This design was run with a modified .lib file in place of the original IHP SG13G2 PDK's. Gate delays, capacitances and power were changed (see the excerpt below), so these are not the results of the original IHP SG13G2. The PDK's .lef, .gds and wire RC files are unchanged.

--- src/rtl/status_reg_if.sv ---
// Status register port bundle: ALU flag inputs, flag/IE/stack commands, flag and stack outputs.
// Latency: none; this is a wiring bundle only.
// Backpressure: none; every command is accepted in the cycle it is presented.
interface status_reg_if;
    // ALU flags and commands (driven by the core)
    logic       alu_cout;
    logic       alu_zout;
    logic       alu_nout;
    logic [2:0] fl_we;      // {C,Z,N}
    logic       sc;
    logic       cc;
    logic       ie_set;
    logic       ie_clr;
    logic       st_we;
    logic [7:0] st_din;     // [3:0] = {I,N,Z,C}
    logic       save;
    logic       restore;
    logic       err_clr;
    // Registered flags and stack state (driven by the status register)
    logic       carry;
    logic       zero;
    logic       neg;
    logic       ie;
    logic [7:0] status;
    logic       full;
    logic       empty;
    logic       ovf_err;
    logic       unf_err;

    modport master (
        output alu_cout, alu_zout, alu_nout, fl_we, sc, cc, ie_set, ie_clr,
               st_we, st_din, save, restore, err_clr,
        input  carry, zero, neg, ie, status, full, empty, ovf_err, unf_err
    );

    modport slave (
        input  alu_cout, alu_zout, alu_nout, fl_we, sc, cc, ie_set, ie_clr,
               st_we, st_din, save, restore, err_clr,
        output carry, zero, neg, ie, status, full, empty, ovf_err, unf_err
    );
endinterface

--- src/rtl/status_reg.sv ---
// Processor status register: ALU flags, interrupt enable, optional shadow stack (STATUS_SHADOW_EN).
// Latency: one cycle from command sample to visible flags; outputs are purely registered.
// Backpressure: none; stack overflow/underflow are flagged in sticky error bits instead.
module status_reg #(
    parameter int DEPTH = 4
) (
    input  logic          clk,
    input  logic          rst,
    status_reg_if.slave   bus
);
    // Flag vector layout is {I,N,Z,C} throughout, matching the stack entry format.
    logic [3:0] flags_q, flags_d;
    logic [3:0] upd_flags;

    // Flag/IE update class: fl_we loads ALU flags, sc/cc override carry, paired set+clear cancels.
    always_comb begin
        upd_flags = flags_q;
        if (bus.fl_we[2]) upd_flags[0] = bus.alu_cout;
        if (bus.fl_we[1]) upd_flags[1] = bus.alu_zout;
        if (bus.fl_we[0]) upd_flags[2] = bus.alu_nout;
        if (bus.sc && !bus.cc) upd_flags[0] = 1'b1;
        else if (bus.cc && !bus.sc) upd_flags[0] = 1'b0;
        if (bus.ie_set && !bus.ie_clr) upd_flags[3] = 1'b1;
        else if (bus.ie_clr && !bus.ie_set) upd_flags[3] = 1'b0;
    end

    // Upper software-write bits carry no state.
    logic [3:0] unused_din;
    assign unused_din = bus.st_din[7:4];

`ifdef STATUS_SHADOW_EN
    localparam int SPW = $clog2(DEPTH + 1);
    localparam int IW  = $clog2(DEPTH);

    logic [3:0]     stack_q [DEPTH];
    logic [SPW-1:0] sp_q, sp_d;
    logic [SPW-1:0] sp_dec;
    logic           ovf_q, ovf_d;
    logic           unf_q, unf_d;
    logic           push_w;
    logic           full_w, empty_w;
    logic [IW-1:0]  wr_idx, rd_idx;

    assign full_w  = (sp_q == SPW'(DEPTH));
    assign empty_w = (sp_q == '0);
    assign sp_dec  = sp_q - 1'b1;
    assign wr_idx  = sp_q[IW-1:0];
    assign rd_idx  = sp_dec[IW-1:0];

    // Command priority: restore, save, software write, flag updates; errors are sticky.
    always_comb begin
        flags_d = flags_q;
        sp_d    = sp_q;
        push_w  = 1'b0;
        ovf_d   = ovf_q & ~bus.err_clr;
        unf_d   = unf_q & ~bus.err_clr;
        if (bus.restore) begin
            if (!empty_w) begin
                flags_d = stack_q[rd_idx];
                sp_d    = sp_dec;
            end else begin
                unf_d   = 1'b1;
            end
        end else if (bus.save) begin
            if (!full_w) begin
                push_w  = 1'b1;
                sp_d    = sp_q + 1'b1;
            end else begin
                ovf_d   = 1'b1;
            end
            flags_d[3] = 1'b0;
        end else if (bus.st_we) begin
            flags_d = bus.st_din[3:0];
        end else begin
            flags_d = upd_flags;
        end
    end

    // Stack storage needs no reset: entries above sp are never read.
    always_ff @(posedge clk) begin
        if (push_w) stack_q[wr_idx] <= flags_q;
    end

    // Flag, pointer and error state.
    always_ff @(posedge clk or negedge rst) begin
        if (!rst) begin
            flags_q <= '0;
            sp_q    <= '0;
            ovf_q   <= 1'b0;
            unf_q   <= 1'b0;
        end else begin
            flags_q <= flags_d;
            sp_q    <= sp_d;
            ovf_q   <= ovf_d;
            unf_q   <= unf_d;
        end
    end

    assign bus.full    = full_w;
    assign bus.empty   = empty_w;
    assign bus.ovf_err = ovf_q;
    assign bus.unf_err = unf_q;
`else
    // Without the stack, save/restore only drop/raise interrupt enable.
    always_comb begin
        flags_d = flags_q;
        if (bus.restore) begin
            flags_d[3] = 1'b1;
        end else if (bus.save) begin
            flags_d[3] = 1'b0;
        end else if (bus.st_we) begin
            flags_d = bus.st_din[3:0];
        end else begin
            flags_d = upd_flags;
        end
    end

    // Flag state.
    always_ff @(posedge clk or negedge rst) begin
        if (!rst) flags_q <= '0;
        else      flags_q <= flags_d;
    end

    // Error clear and stack depth have nothing to act on in this build.
    logic unused_cfg;
    assign unused_cfg = bus.err_clr ^ (DEPTH > 16);

    assign bus.full    = 1'b0;
    assign bus.empty   = 1'b1;
    assign bus.ovf_err = 1'b0;
    assign bus.unf_err = 1'b0;
`endif

    assign bus.carry  = flags_q[0];
    assign bus.zero   = flags_q[1];
    assign bus.neg    = flags_q[2];
    assign bus.ie     = flags_q[3];
    assign bus.status = {4'b0000, flags_q};
endmodule

--- src/flat_wrapper.sv ---
// flat-port wrapper written by rule: the top's interface ports become plain ports
module status_reg_flat 
#(
    parameter int DEPTH = 4
)
  (clk, rst, bus_alu_cout, bus_alu_zout, bus_alu_nout, bus_fl_we, bus_sc, bus_cc, bus_ie_set, bus_ie_clr, bus_st_we, bus_st_din, bus_save, bus_restore, bus_err_clr, bus_carry, bus_zero, bus_neg, bus_ie, bus_status, bus_full, bus_empty, bus_ovf_err, bus_unf_err);
  status_reg_if bus_i ();
  input  logic clk;
  input  logic rst;
  input wire logic [$bits(bus_i.alu_cout)-1:0] bus_alu_cout;
  input wire logic [$bits(bus_i.alu_zout)-1:0] bus_alu_zout;
  input wire logic [$bits(bus_i.alu_nout)-1:0] bus_alu_nout;
  input wire logic [$bits(bus_i.fl_we)-1:0] bus_fl_we;
  input wire logic [$bits(bus_i.sc)-1:0] bus_sc;
  input wire logic [$bits(bus_i.cc)-1:0] bus_cc;
  input wire logic [$bits(bus_i.ie_set)-1:0] bus_ie_set;
  input wire logic [$bits(bus_i.ie_clr)-1:0] bus_ie_clr;
  input wire logic [$bits(bus_i.st_we)-1:0] bus_st_we;
  input wire logic [$bits(bus_i.st_din)-1:0] bus_st_din;
  input wire logic [$bits(bus_i.save)-1:0] bus_save;
  input wire logic [$bits(bus_i.restore)-1:0] bus_restore;
  input wire logic [$bits(bus_i.err_clr)-1:0] bus_err_clr;
  output wire logic [$bits(bus_i.carry)-1:0] bus_carry;
  output wire logic [$bits(bus_i.zero)-1:0] bus_zero;
  output wire logic [$bits(bus_i.neg)-1:0] bus_neg;
  output wire logic [$bits(bus_i.ie)-1:0] bus_ie;
  output wire logic [$bits(bus_i.status)-1:0] bus_status;
  output wire logic [$bits(bus_i.full)-1:0] bus_full;
  output wire logic [$bits(bus_i.empty)-1:0] bus_empty;
  output wire logic [$bits(bus_i.ovf_err)-1:0] bus_ovf_err;
  output wire logic [$bits(bus_i.unf_err)-1:0] bus_unf_err;
  assign bus_i.alu_cout = bus_alu_cout;
  assign bus_i.alu_zout = bus_alu_zout;
  assign bus_i.alu_nout = bus_alu_nout;
  assign bus_i.fl_we = bus_fl_we;
  assign bus_i.sc = bus_sc;
  assign bus_i.cc = bus_cc;
  assign bus_i.ie_set = bus_ie_set;
  assign bus_i.ie_clr = bus_ie_clr;
  assign bus_i.st_we = bus_st_we;
  assign bus_i.st_din = bus_st_din;
  assign bus_i.save = bus_save;
  assign bus_i.restore = bus_restore;
  assign bus_i.err_clr = bus_err_clr;
  assign bus_carry = bus_i.carry;
  assign bus_zero = bus_i.zero;
  assign bus_neg = bus_i.neg;
  assign bus_ie = bus_i.ie;
  assign bus_status = bus_i.status;
  assign bus_full = bus_i.full;
  assign bus_empty = bus_i.empty;
  assign bus_ovf_err = bus_i.ovf_err;
  assign bus_unf_err = bus_i.unf_err;
  status_reg #(.DEPTH(DEPTH)) u_core (.clk(clk), .rst(rst), .bus(bus_i));
endmodule
--- config.mk ---
export PLATFORM = ihp-sg13g2
export DESIGN_NAME = status_reg_flat
export DESIGN_NICKNAME = d
export VERILOG_FILES = /design/src/rtl/status_reg_if.sv /design/src/rtl/status_reg.sv /design/src/flat_wrapper.sv
export SDC_FILE = /design/constraint.sdc
export NUM_CORES = 1
export LEC_CHECK = 0
export BUFFER_PORTS_ARGS = -buffer_cell sg13g2_buf_2
export CAP_MARGIN = 10
export CELL_PAD_IN_SITES_DETAIL_PLACEMENT = 0
export CELL_PAD_IN_SITES_GLOBAL_PLACEMENT = 1
export CORE_AREA = 20 20 83 86
export DETAILED_ROUTE_END_ITERATION = 10
export DIE_AREA = 0 0 103 106
export LIB_FILES = /design/modified/sg13g2_stdcell_typ_1p20V_25C.lib
export MAX_ROUTING_LAYER = Metal4
export PLACE_DENSITY = 0.66
export SLEW_MARGIN = 20
export SYNTH_ARGS = -nofsm -noshare
export SYNTH_HDL_FRONTEND = slang
export SYNTH_SLANG_ARGS = --single-unit
--- constraint.sdc ---
create_clock -name clk -period 0.8 [get_ports clk]
set_clock_uncertainty 0.15 [all_clocks]
set_input_delay 0.04 -clock clk [delete_from_list [all_inputs] [get_ports clk]]
set_output_delay 0.04 -clock clk [all_outputs]
set_load 0.02 [all_outputs]
--- ihp-sg13g2_excerpts/config.mk ---
# Some lines of ihp-sg13g2/config.mk
# A value set with ?= is a default, which the design's own settings replace.
export DONT_USE_CELLS += \
sg13g2_lgcp_1 \
sg13g2_sighold \
sg13g2_slgcp_1 \
sg13g2_dfrbp_2
export MIN_ROUTING_LAYER    ?= Metal2
export MAX_ROUTING_LAYER    ?= Metal5
--- ihp-sg13g2_excerpts/tech.lef ---
# Some lines of ihp-sg13g2/lef/sg13g2_tech.lef
LAYER Metal1
  TYPE ROUTING ;
  DIRECTION HORIZONTAL ;
  PITCH 0.42 ;
  WIDTH 0.16 ;
END Metal1
LAYER Metal2
  TYPE ROUTING ;
  DIRECTION VERTICAL ;
  PITCH 0.48 ;
  WIDTH 0.20 ;
END Metal2
LAYER Metal3
  TYPE ROUTING ;
  DIRECTION HORIZONTAL ;
  PITCH 0.42 ;
  WIDTH 0.20 ;
END Metal3
LAYER Metal4
  TYPE ROUTING ;
  DIRECTION VERTICAL ;
  PITCH 0.48 ;
  WIDTH 0.20 ;
END Metal4
LAYER Metal5
  TYPE ROUTING ;
  DIRECTION HORIZONTAL ;
  PITCH 0.42 ;
  WIDTH 0.20 ;
END Metal5
# Some lines of ihp-sg13g2/lef/sg13g2_stdcell.lef
SITE CoreSite
  CLASS CORE ;
  SIZE 0.48 BY 3.78 ;
END CoreSite
--- ihp-sg13g2_excerpts/setRC.tcl ---
# Some lines of ihp-sg13g2/setRC.tcl
# kohm/um and pF/um, for estimates until the routed wires are extracted.
set_layer_rc -layer Metal2 -resistance 2.53519E-03 -capacitance 1.69121E-04
set_layer_rc -layer Metal3 -resistance 1.54329E-03 -capacitance 1.82832E-04
set_layer_rc -layer Metal4 -resistance 6.31424E-04 -capacitance 1.66454E-04
set_layer_rc -layer Metal5 -resistance 6.84051E-04 -capacitance 8.57431E-05
set_wire_rc -signal -resistance 2.07259E-03 -capacitance 1.73072E-04
set_wire_rc -clock -resistance 2.48603E-03 -capacitance 1.44812E-04
--- ihp-sg13g2_excerpts/modified/cells.lib ---
/* modified .lib (not the original values) */
/* Excerpt of the modified library that the flow read. It holds, for a selection of cell families,
   the type with the most instances after synthesis. Some cells of the worst setup path after
   synthesis are included. Some of that path's arcs have their delay table, with only the index
   points near the path's slews and loads. Where several tables fit an arc's edges, the slowest sets
   its delay; tables that set no delay on this path are left out. Further tables are examples, with
   their first few index points only. Other cells, attributes and tables are omitted. */
/* /design/modified/sg13g2_stdcell_typ_1p20V_25C.lib (modified) */
library (sg13g2_stdcell_typ_1p20V_25C) {
  delay_model : table_lookup;
  capacitive_load_unit (1,pf);
  leakage_power_unit : "1pW";
  time_unit : "1ns";
  voltage_unit : "1V";
  nom_voltage : 1.2;
  power_lut_template (POWER_7x7ds1) {
    variable_1 : input_transition_time;
    variable_2 : total_output_net_capacitance;
  }
  lu_table_template (TIMING_DELAY_7x7ds1) {
    variable_1 : input_net_transition;
    variable_2 : total_output_net_capacitance;
  }
  power_lut_template (passive_POWER_7x1ds1) {
    variable_1 : input_transition_time;
  }
  cell (sg13g2_a21oi_1) {
    area : 9.072;
    pin (Y) {
      direction : "output";
      function : "!((A1*A2)+B1)";
      max_capacitance : 0.3;
      timing () {
        related_pin : "A2";
        timing_sense : negative_unate;
        timing_type : combinational;
        cell_fall (TIMING_DELAY_7x7ds1) {
          index_1 ("0.0966, 0.174");
          index_2 ("0.001, 0.0234");
          values ( \
            "0.119667, 0.289712", \
            "0.150902, 0.343073" \
          );
        }
      }
    }
    pin (A1) {
      direction : "input";
      capacitance : 0.00268239;
      rise_capacitance : 0.00265747;
      fall_capacitance : 0.00270731;
    }
    pin (A2) {
      direction : "input";
      capacitance : 0.00271405;
      rise_capacitance : 0.00275528;
      fall_capacitance : 0.00267281;
    }
    pin (B1) {
      direction : "input";
      capacitance : 0.00256168;
      rise_capacitance : 0.00262443;
      fall_capacitance : 0.00249893;
    }
  }
  cell (sg13g2_a22oi_1) {
    area : 10.8486;
    cell_leakage_power : 118.035;
    pin (Y) {
      direction : "output";
      function : "!((A1*A2)+(B1*B2))";
      max_capacitance : 0.3;
    }
    pin (A1) {
      direction : "input";
      capacitance : 0.00276221;
      rise_capacitance : 0.00274171;
      fall_capacitance : 0.00278272;
    }
    pin (A2) {
      direction : "input";
      capacitance : 0.00275516;
      rise_capacitance : 0.00280088;
      fall_capacitance : 0.00270945;
    }
    pin (B1) {
      direction : "input";
      capacitance : 0.0027037;
      rise_capacitance : 0.00282579;
      fall_capacitance : 0.00258162;
    }
    pin (B2) {
      direction : "input";
      capacitance : 0.0026837;
      rise_capacitance : 0.00274012;
      fall_capacitance : 0.00262728;
    }
  }
  cell (sg13g2_and2_1) {
    area : 9.072;
    cell_leakage_power : 118.345;
    pin (X) {
      direction : "output";
      function : "(A*B)";
      max_capacitance : 0.3;
      timing () {
        related_pin : "A";
        timing_sense : positive_unate;
        timing_type : combinational;
        cell_rise (TIMING_DELAY_7x7ds1) {
          index_1 ("0.0186, 0.0966");
          index_2 ("0.001, 0.0234, 0.039");
          values ( \
            "0.121324, 0.2472, 0.327177", \
            "0.180232, 0.307888, 0.387726" \
          );
        }
      }
    }
    pin (A) {
      direction : "input";
      capacitance : 0.00239001;
      rise_capacitance : 0.00239171;
      fall_capacitance : 0.0023883;
    }
    pin (B) {
      direction : "input";
      capacitance : 0.00238395;
      rise_capacitance : 0.00243413;
      fall_capacitance : 0.00233378;
    }
  }
  cell (sg13g2_buf_1) {
    area : 7.2576;
    cell_leakage_power : 136.793;
    pin (X) {
      direction : "output";
      function : "A";
      max_capacitance : 0.3;
      timing () {
        related_pin : "A";
        timing_sense : positive_unate;
        timing_type : combinational;
        cell_rise (TIMING_DELAY_7x7ds1) {
          index_1 ("0.0186, 0.0966");
          index_2 ("0.001, 0.0234, 0.039");
          values ( \
            "0.0914497, 0.21218, 0.292359", \
            "0.152673, 0.27458, 0.35489" \
          );
        }
      }
      internal_power () {
        related_pin : "A";
        rise_power (POWER_7x7ds1) {
          index_1 ("0.0186, 0.0966, 0.174");
          index_2 ("0.001, 0.0234, 0.039");
          values ( \
            "0.00377152, 0.00404212, 0.00403517", \
            "0.00359241, 0.00381421, 0.0038649", \
            "0.00361749, 0.0037802, 0.00378589" \
          );
        }
      }
    }
    pin (A) {
      direction : "input";
      capacitance : 0.00196915;
      rise_capacitance : 0.00199468;
      fall_capacitance : 0.00194362;
    }
  }
  cell (sg13g2_dfrbpq_1) {
    area : 48.9888;
    cell_leakage_power : 627.935;
    pin (Q) {
      direction : "output";
      function : "IQ";
      max_capacitance : 0.3;
      timing () {
        related_pin : "CLK";
        timing_sense : non_unate;
        timing_type : rising_edge;
        cell_rise (TIMING_DELAY_7x7ds1) {
          index_1 ("0.0186, 0.0966");
          index_2 ("0.001, 0.0234, 0.039, 0.0648");
          values ( \
            "0.206332, 0.292454, 0.349631, 0.444499", \
            "0.255926, 0.342807, 0.400137, 0.494533" \
          );
        }
      }
    }
    pin (CLK) {
      direction : "input";
      capacitance : 0.00221574;
      rise_capacitance : 0.00237548;
      fall_capacitance : 0.00202938;
      internal_power () {
        rise_power (passive_POWER_7x1ds1) {
          index_1 ("0.0186, 0.0966");
          values ( \
            "0.00695948, 0.00671611" \
          );
        }
      }
    }
    pin (D) {
      direction : "input";
      capacitance : 0.0011357;
      rise_capacitance : 0.00112762;
      fall_capacitance : 0.00114378;
    }
    pin (RESET_B) {
      direction : "input";
      capacitance : 0.00406933;
      rise_capacitance : 0.00407727;
      fall_capacitance : 0.0040627;
    }
    ff (IQ,IQN) {
      clear : "RESET_B'";
      clocked_on : "CLK";
      next_state : "D";
    }
  }
  cell (sg13g2_inv_1) {
    area : 5.4432;
    cell_leakage_power : 74.3438;
    pin (Y) {
      direction : "output";
      function : "!(A)";
      max_capacitance : 0.3;
      timing () {
        related_pin : "A";
        timing_sense : negative_unate;
        timing_type : combinational;
        cell_fall (TIMING_DELAY_7x7ds1) {
          index_1 ("0.0186, 0.0966, 0.174");
          index_2 ("0.001, 0.0234");
          values ( \
            "0.0260478, 0.0945141", \
            "0.0519863, 0.154384", \
            "0.0660329, 0.198982" \
          );
        }
      }
    }
    pin (A) {
      direction : "input";
      capacitance : 0.0030395;
      rise_capacitance : 0.00309435;
      fall_capacitance : 0.00298465;
    }
  }
  cell (sg13g2_mux2_1) {
    area : 18.144;
    cell_leakage_power : 216.778;
    pin (X) {
      direction : "output";
      function : "(!S*A0)+(S*A1)";
      max_capacitance : 0.3;
      timing () {
        related_pin : "A0";
        timing_sense : positive_unate;
        timing_type : combinational;
        cell_rise (TIMING_DELAY_7x7ds1) {
          index_1 ("0.0186, 0.0966");
          index_2 ("0.001, 0.0234");
          values ( \
            "0.0769849, 0.1458", \
            "0.111591, 0.18073" \
          );
        }
      }
    }
    pin (A0) {
      direction : "input";
      capacitance : 0.00264152;
      rise_capacitance : 0.00268186;
      fall_capacitance : 0.00260118;
    }
    pin (A1) {
      direction : "input";
      capacitance : 0.00274038;
      rise_capacitance : 0.00278056;
      fall_capacitance : 0.0027002;
    }
    pin (S) {
      direction : "input";
      capacitance : 0.00479779;
      rise_capacitance : 0.00484176;
      fall_capacitance : 0.00475383;
    }
  }
  cell (sg13g2_nand2b_1) {
    area : 9.072;
    cell_leakage_power : 145.338;
    pin (Y) {
      direction : "output";
      function : "!(!A_N*B)";
      max_capacitance : 0.3;
      timing () {
        related_pin : "A_N";
        timing_sense : positive_unate;
        timing_type : combinational;
        cell_rise (TIMING_DELAY_7x7ds1) {
          index_1 ("0.0186, 0.0966");
          index_2 ("0.001, 0.0234");
          values ( \
            "0.0739677, 0.166939", \
            "0.121326, 0.215109" \
          );
        }
      }
    }
    pin (A_N) {
      direction : "input";
      capacitance : 0.00215249;
      rise_capacitance : 0.00218122;
      fall_capacitance : 0.00212377;
    }
    pin (B) {
      direction : "input";
      capacitance : 0.00290436;
      rise_capacitance : 0.00301796;
      fall_capacitance : 0.00279076;
    }
  }
  cell (sg13g2_nor2b_2) {
    area : 12.7008;
    cell_leakage_power : 240.934;
    pin (Y) {
      direction : "output";
      function : "!(A+!B_N)";
      max_capacitance : 0.6;
    }
    pin (A) {
      direction : "input";
      capacitance : 0.00567165;
      rise_capacitance : 0.00582798;
      fall_capacitance : 0.00551533;
    }
    pin (B_N) {
      direction : "input";
      capacitance : 0.00268047;
      rise_capacitance : 0.00272502;
      fall_capacitance : 0.00263592;
    }
  }
  cell (sg13g2_nor3_1) {
    area : 9.072;
    pin (Y) {
      direction : "output";
      function : "!(A+B+C)";
      max_capacitance : 0.3;
      timing () {
        related_pin : "C";
        timing_sense : negative_unate;
        timing_type : combinational;
        cell_rise (TIMING_DELAY_7x7ds1) {
          index_1 ("0.0186, 0.0966");
          index_2 ("0.001, 0.0234");
          values ( \
            "0.0709113, 0.330115", \
            "0.103107, 0.368063" \
          );
        }
      }
    }
    pin (A) {
      direction : "input";
      capacitance : 0.00301098;
      rise_capacitance : 0.00297013;
      fall_capacitance : 0.00305182;
    }
    pin (B) {
      direction : "input";
      capacitance : 0.00302226;
      rise_capacitance : 0.00301265;
      fall_capacitance : 0.00303188;
    }
    pin (C) {
      direction : "input";
      capacitance : 0.00289876;
      rise_capacitance : 0.00297618;
      fall_capacitance : 0.00282134;
    }
  }
  cell (sg13g2_o21ai_1) {
    area : 9.072;
    cell_leakage_power : 158.3;
    pin (Y) {
      direction : "output";
      function : "!((A1+A2)*B1)";
      max_capacitance : 0.3;
      timing () {
        related_pin : "B1";
        timing_sense : negative_unate;
        timing_type : combinational;
        when : "(!A1 * A2)";
        cell_rise (TIMING_DELAY_7x7ds1) {
          index_1 ("0.0186, 0.0966");
          index_2 ("0.001, 0.0234");
          values ( \
            "0.0256871, 0.101786", \
            "0.0489922, 0.144311" \
          );
        }
      }
      internal_power () {
        related_pin : "B1";
        rise_power (POWER_7x7ds1) {
          index_1 ("0.0186, 0.0966, 0.174");
          index_2 ("0.001, 0.0234, 0.039");
          values ( \
            "0.00210589, 0.0027445, 0.00273502", \
            "0.00191518, 0.002451, 0.00249946", \
            "0.00209956, 0.00227113, 0.00244068" \
          );
        }
      }
    }
    pin (A1) {
      direction : "input";
      capacitance : 0.00296696;
      rise_capacitance : 0.00304848;
      fall_capacitance : 0.00288545;
    }
    pin (A2) {
      direction : "input";
      capacitance : 0.00293973;
      rise_capacitance : 0.00310424;
      fall_capacitance : 0.00277522;
    }
    pin (B1) {
      direction : "input";
      capacitance : 0.00282447;
      rise_capacitance : 0.00290367;
      fall_capacitance : 0.00274528;
    }
  }
  cell (sg13g2_or2_2) {
    area : 10.8864;
    cell_leakage_power : 178.206;
    pin (X) {
      direction : "output";
      function : "(A+B)";
      max_capacitance : 0.6;
      timing () {
        related_pin : "A";
        timing_sense : positive_unate;
        timing_type : combinational;
        cell_rise (TIMING_DELAY_7x7ds1) {
          index_1 ("0.0186, 0.0966");
          index_2 ("0.001, 0.0468");
          values ( \
            "0.104527, 0.216954", \
            "0.169752, 0.283385" \
          );
        }
      }
    }
    pin (A) {
      direction : "input";
      capacitance : 0.00252977;
      rise_capacitance : 0.0025177;
      fall_capacitance : 0.00254185;
    }
    pin (B) {
      direction : "input";
      capacitance : 0.00235214;
      rise_capacitance : 0.00240611;
      fall_capacitance : 0.00229816;
    }
  }
  cell (sg13g2_tiehi) {
    area : 7.2576;
    cell_leakage_power : 58.0661;
    pin (L_HI) {
      direction : "output";
      function : "1";
    }
  }
  cell (sg13g2_xnor2_1) {
    area : 14.5152;
    cell_leakage_power : 169.447;
    pin (Y) {
      direction : "output";
      function : "!(A^B)";
      max_capacitance : 0.3;
      timing () {
        related_pin : "A";
        timing_sense : non_unate;
        timing_type : combinational;
        cell_rise (TIMING_DELAY_7x7ds1) {
          index_1 ("0.0186, 0.0966");
          index_2 ("0.001, 0.0234, 0.039");
          values ( \
            "0.0647314, 0.221834, 0.328853", \
            "0.097506, 0.260114, 0.367566" \
          );
        }
      }
    }
    pin (A) {
      direction : "input";
      capacitance : 0.004385;
      rise_capacitance : 0.00441088;
      fall_capacitance : 0.00435911;
    }
    pin (B) {
      direction : "input";
      capacitance : 0.00396888;
      rise_capacitance : 0.0039855;
      fall_capacitance : 0.00395227;
    }
  }
}
(results with the modified .lib)
## Cells and area after synthesis, for the excerpt's cell types

Instances and area:

| cell type | number | total area (um2) |
|---|---|---|
| buf_1 | 12 | 87.1 |
| o21ai_1 | 5 | 45.4 |
| dfrbpq_1 | 4 | 196.0 |
| a22oi_1 | 4 | 43.4 |
| inv_1 | 4 | 21.8 |
| and2_1 | 3 | 27.2 |
| nor2b_2 | 2 | 25.4 |
| a21oi_1 | 2 | 18.1 |
| nor3_1 | 2 | 18.1 |
| mux2_1 | 1 | 18.1 |
| xnor2_1 | 1 | 14.5 |
| or2_2 | 1 | 10.9 |
| nand2b_1 | 1 | 9.1 |
| tiehi | 1 | 7.3 |
| types not in the excerpt (5) | 6 | 74.4 |
| total | 49 | 616.7 |

## Cell delays on the worst setup path before layout

OpenSTA, ideal clock, no wires.

| launch | value |
|---|---|
| path kind | register -> register |
| launch clock arrival | 0.0000 ns |

Arcs:

| cell type | timing arc | edge in and out | input transition (ns) | fanout | output load (pF) | cell delay (ns) |
|---|---|---|---|---|---|---|
| dfrbpq_1 | CLK->Q | rise->rise | 0.0000 | 3 | 0.0251 | 0.2866 |
| inv_1 | A->Y | rise->fall | 0.1451 | 1 | 0.0028 | 0.0707 |
| nor3_1 | C->Y | fall->rise | 0.0492 | 1 | 0.0028 | 0.1040 |
| a21oi_1 | A2->Y | rise->fall | 0.1018 | 1 | 0.0028 | 0.1352 |
| o21ai_1 | B1->Y | fall->rise | 0.0756 | 1 | 0.0011 | 0.0432 |

| end of the path | value |
|---|---|
| arrival time | 0.6397 ns |
| data required time | 0.4822 ns |
| slack | -0.1575 ns |

(results with the modified .lib)
==> summary.txt <==
Floorplanning
  – Core area: 3770 um^2
  – I/O Pins: 40
  – Tap cells: 0
  – Num rows: 16
  – DIE AREA: 10900 um^2
  – Initial Util: 16.3%
  – Die H: 106 um
  – Die Width: 103 um

Timing
  – Peak Freq: 971 MHz
  – Setup violations, final: 12
  – Relative slew slack: 93.9%
  – Period utilization: 129%
  – Final Hold Fails: 8
  – Pins Over Slew Limit: 0
  – Max-fanout violation count: 0
  – Actual slew at the worst max-slew pin: 0.153 ns
  – RSZ-0062 raised after global routing: true
  – Worst Slack Setup Final: -0.229 ns
  – Minimum clock period: 1.03 ns
  – Setup TNS: -1.59 ns
  – Hold slack: -0.0823 ns

Finish
  – Largest Register: u_core.flags_q
  – Share of post-route cells with drive strength above 1: 53.8%
  – Final core utilization: 27.4%
  – Fill cell count: 271
  – Top Registers: u_core.flags_q x4
  – Flip-flop count of the largest register after layout: 4
  – Final layout net count: 105
  – Antenna diodes: 0
  – Syn-to-layout area delta: 67.4%

Detailed routing
  – Pre-Repair DR Iteration Count: 2
  – Via-per-instance ratio: 4.44
  – Vias after detailed routing: 355
  – Iter 0 DRT Violations: 5
  – DR DRC count: 0
  – WL Metal3: 1150 um
  – WL Metal4: 0 um
  – WL/cell: 22.7 um
  – WL Metal2: 664 um
  – Post-route ant nets: 0
  – Total wire length: 1810 um

Power and ir drop
  – Power Total: 0.597 mW
  – LEAKAGE: 181 nW
  – Maximum VDD drop: 0.00169 V
  – PwrDens: 579 nW/um^2

Worst setup path
  – Worst r2r src: u_core.flags_q[2]
  – Type of origin of the critical path: flip-flop
  – Worst-path cell chain: buf_8 -> buf_8
  – Critical Path RT: 0.61 ns
  – Kind of critical path: reg -> out
  – CP endpoint kind: output port
  – Critical Path Start: u_core.flags_q[3]
  – Slowest stage delay, CP: 0.27 ns
  – Critical R2R Capture: u_core.flags_q[2]
  – Data arrival, critical path: 0.84 ns
  – Worst R2R Setup Slack: -0.13 ns
  – Reg2Reg Depth: 3
  – Worst path bufs/invs: 2
  – CP top delay family: buffers and inverters
  – Most used cell, CP: buf_8
  – Critical-path top delay cell: dfrbpq_2
  – Crit path max fanout: 2

Clock network
  – CTS Buf Count: 3
  – Clock Pin Slew Worst Setup and Hold Paths: 0.06 ns
  – Root buffer cell: buf_2
  – CTS tree: done
  – Clock sink total: 4
  – Max H-tree Level: 1
  – Worst-skew pair later-pin latency: 0.28 ns
  – Clk buf depth: 2

Global routing
  – Initial antenna violation count: 0
  – Gr ovfl total: 0
  – First-pass GRT wire length: 2570 um
  – Largest net degree at the start of global routing: 9
  – Total GRT Usage: 3.37%
  – Vias in the first global route: 453

Placement
  – Setup slack at placement: -0.231 ns
  – Final HPWL DP: 1550 um
  – Port buffer count: 26
  – Final GP Congestion: 0.702

Synth
  – Synth Register Bits: 4
  – Post-Syn Area: 617 um^2
  – Post-synthesis sequential area ratio: 31.8%
  – Post-Syn Area per Cell: 12.6 um^2
  – Syn Inst Count: 49
  – Yosys cell types: 19
  – Synthesis warning total: 1

Run status
  – Violated checks: negative hold slack, negative setup slack
  – Status: complete, but fails checks

Worst hold path
  – Hold crit path type: in -> async

Run
  – Maxcap violations: 0
## synthesized netlist by cell type, drive strengths merged
master | count | area, um^2
a22oi | 4 | 43.4
inv | 4 | 21.8
and2 | 3 | 27.2
nor3 | 2 | 18.1
xnor2 | 1 | 14.5
nand2 | 1 | 7.26
mux2 | 1 | 18.1
nand2b | 1 | 9.07
tielo | 1 | 7.26
or2 | 1 | 10.9
tiehi | 1 | 7.26
o21ai | 5 | 45.4
a21oi | 3 | 32.7
nor2 | 2 | 21.8
nor2b | 2 | 25.4
buf | 13 | 111
dfrbpq | 4 | 196
## placed cells by master, fill, tap and decap left out
cell type / count
a21oi_1: 1
a21oi_2: 2
a22oi_1: 4
and2_1: 3
buf_1: 8
buf_2: 21
buf_8: 9
dfrbpq_2: 4
inv_1: 3
inv_2: 1
mux2_1: 1
nand2_1: 1
nand2b_1: 1
nor2_2: 2
nor2b_2: 2
nor3_1: 1
nor3_2: 1
o21ai_1: 5
or2_2: 1
tiehi: 1
tielo: 7
xnor2_1: 1
## area by class of cell
type,count,area [um^2],area share (%)
Clock buffer,4,34.5,3.34
Sequential cell,4,203,19.7
Multi-Input combinational cell,26,287,27.8
Inverter,4,23.6,2.28
Tie cell,8,58.1,5.62
Timing Repair Buffer,34,426,41.3
## kinds of logic (layout without fill, tap and decap cells)
family / count (synthesis) / in the layout / share of synthesized area, %
muxes: 1 / 1 / 2.94
other: 2 / 8 / 2.35
buffers and inverters: 17 / 42 / 21.5
and+or+nand+nor: 12 / 12 / 19.4
xor gates and xnor gates: 1 / 1 / 2.35
DFF: 4 / 4 / 31.8
AOI/OAI and AO/OA: 12 / 12 / 19.7
## per-layer routing
layer   part of all wire (%)  track usage [%]  vias up
Metal5                     0                -        -
Metal4                     0                0        0
Metal3                    63             5.50        0
Metal2                    37             3.77      150
Metal1                     -                -      205
## metrics by stage
step / cells / cell area (um^2)
2_1_floorplan: 55 / 675
3_3_place_gp: 73 / 836
3_5_place_dp: 73 / 836
4_1_cts: 80 / 1030
5_1_grt: 80 / 1030
6_report: 80 / 1030
## where the power goes
part	internal [mW]	total (mW)	switching [mW]
combinational	0.141	0.263	0.121
clock	0.0571	0.108	0.0508
sequential	0.200	0.227	0.0270
total	0.398	0.597	0.199
## worst max path at each step
stage	to	slack, ns	depth (start not counted)
floorplan	u_core.flags_q[3]	-0.07	4
global placement	u_core.flags_q[0]	-0.21	4
detailed placement	u_core.flags_q[0]	-0.23	4
CTS	bus_ie	-0.25	2
global route	bus_ie	-0.27	2
finish	bus_ie	-0.23	2
## timing repair
action | CTS | global route
setup buffers | 3 | 0
hold endpoints to repair | 8 | 8
gates resized for setup | 11 | 1
endpoints found under the setup margin | 11 | 12
Note: power is estimated with default switching activity, not from simulation.
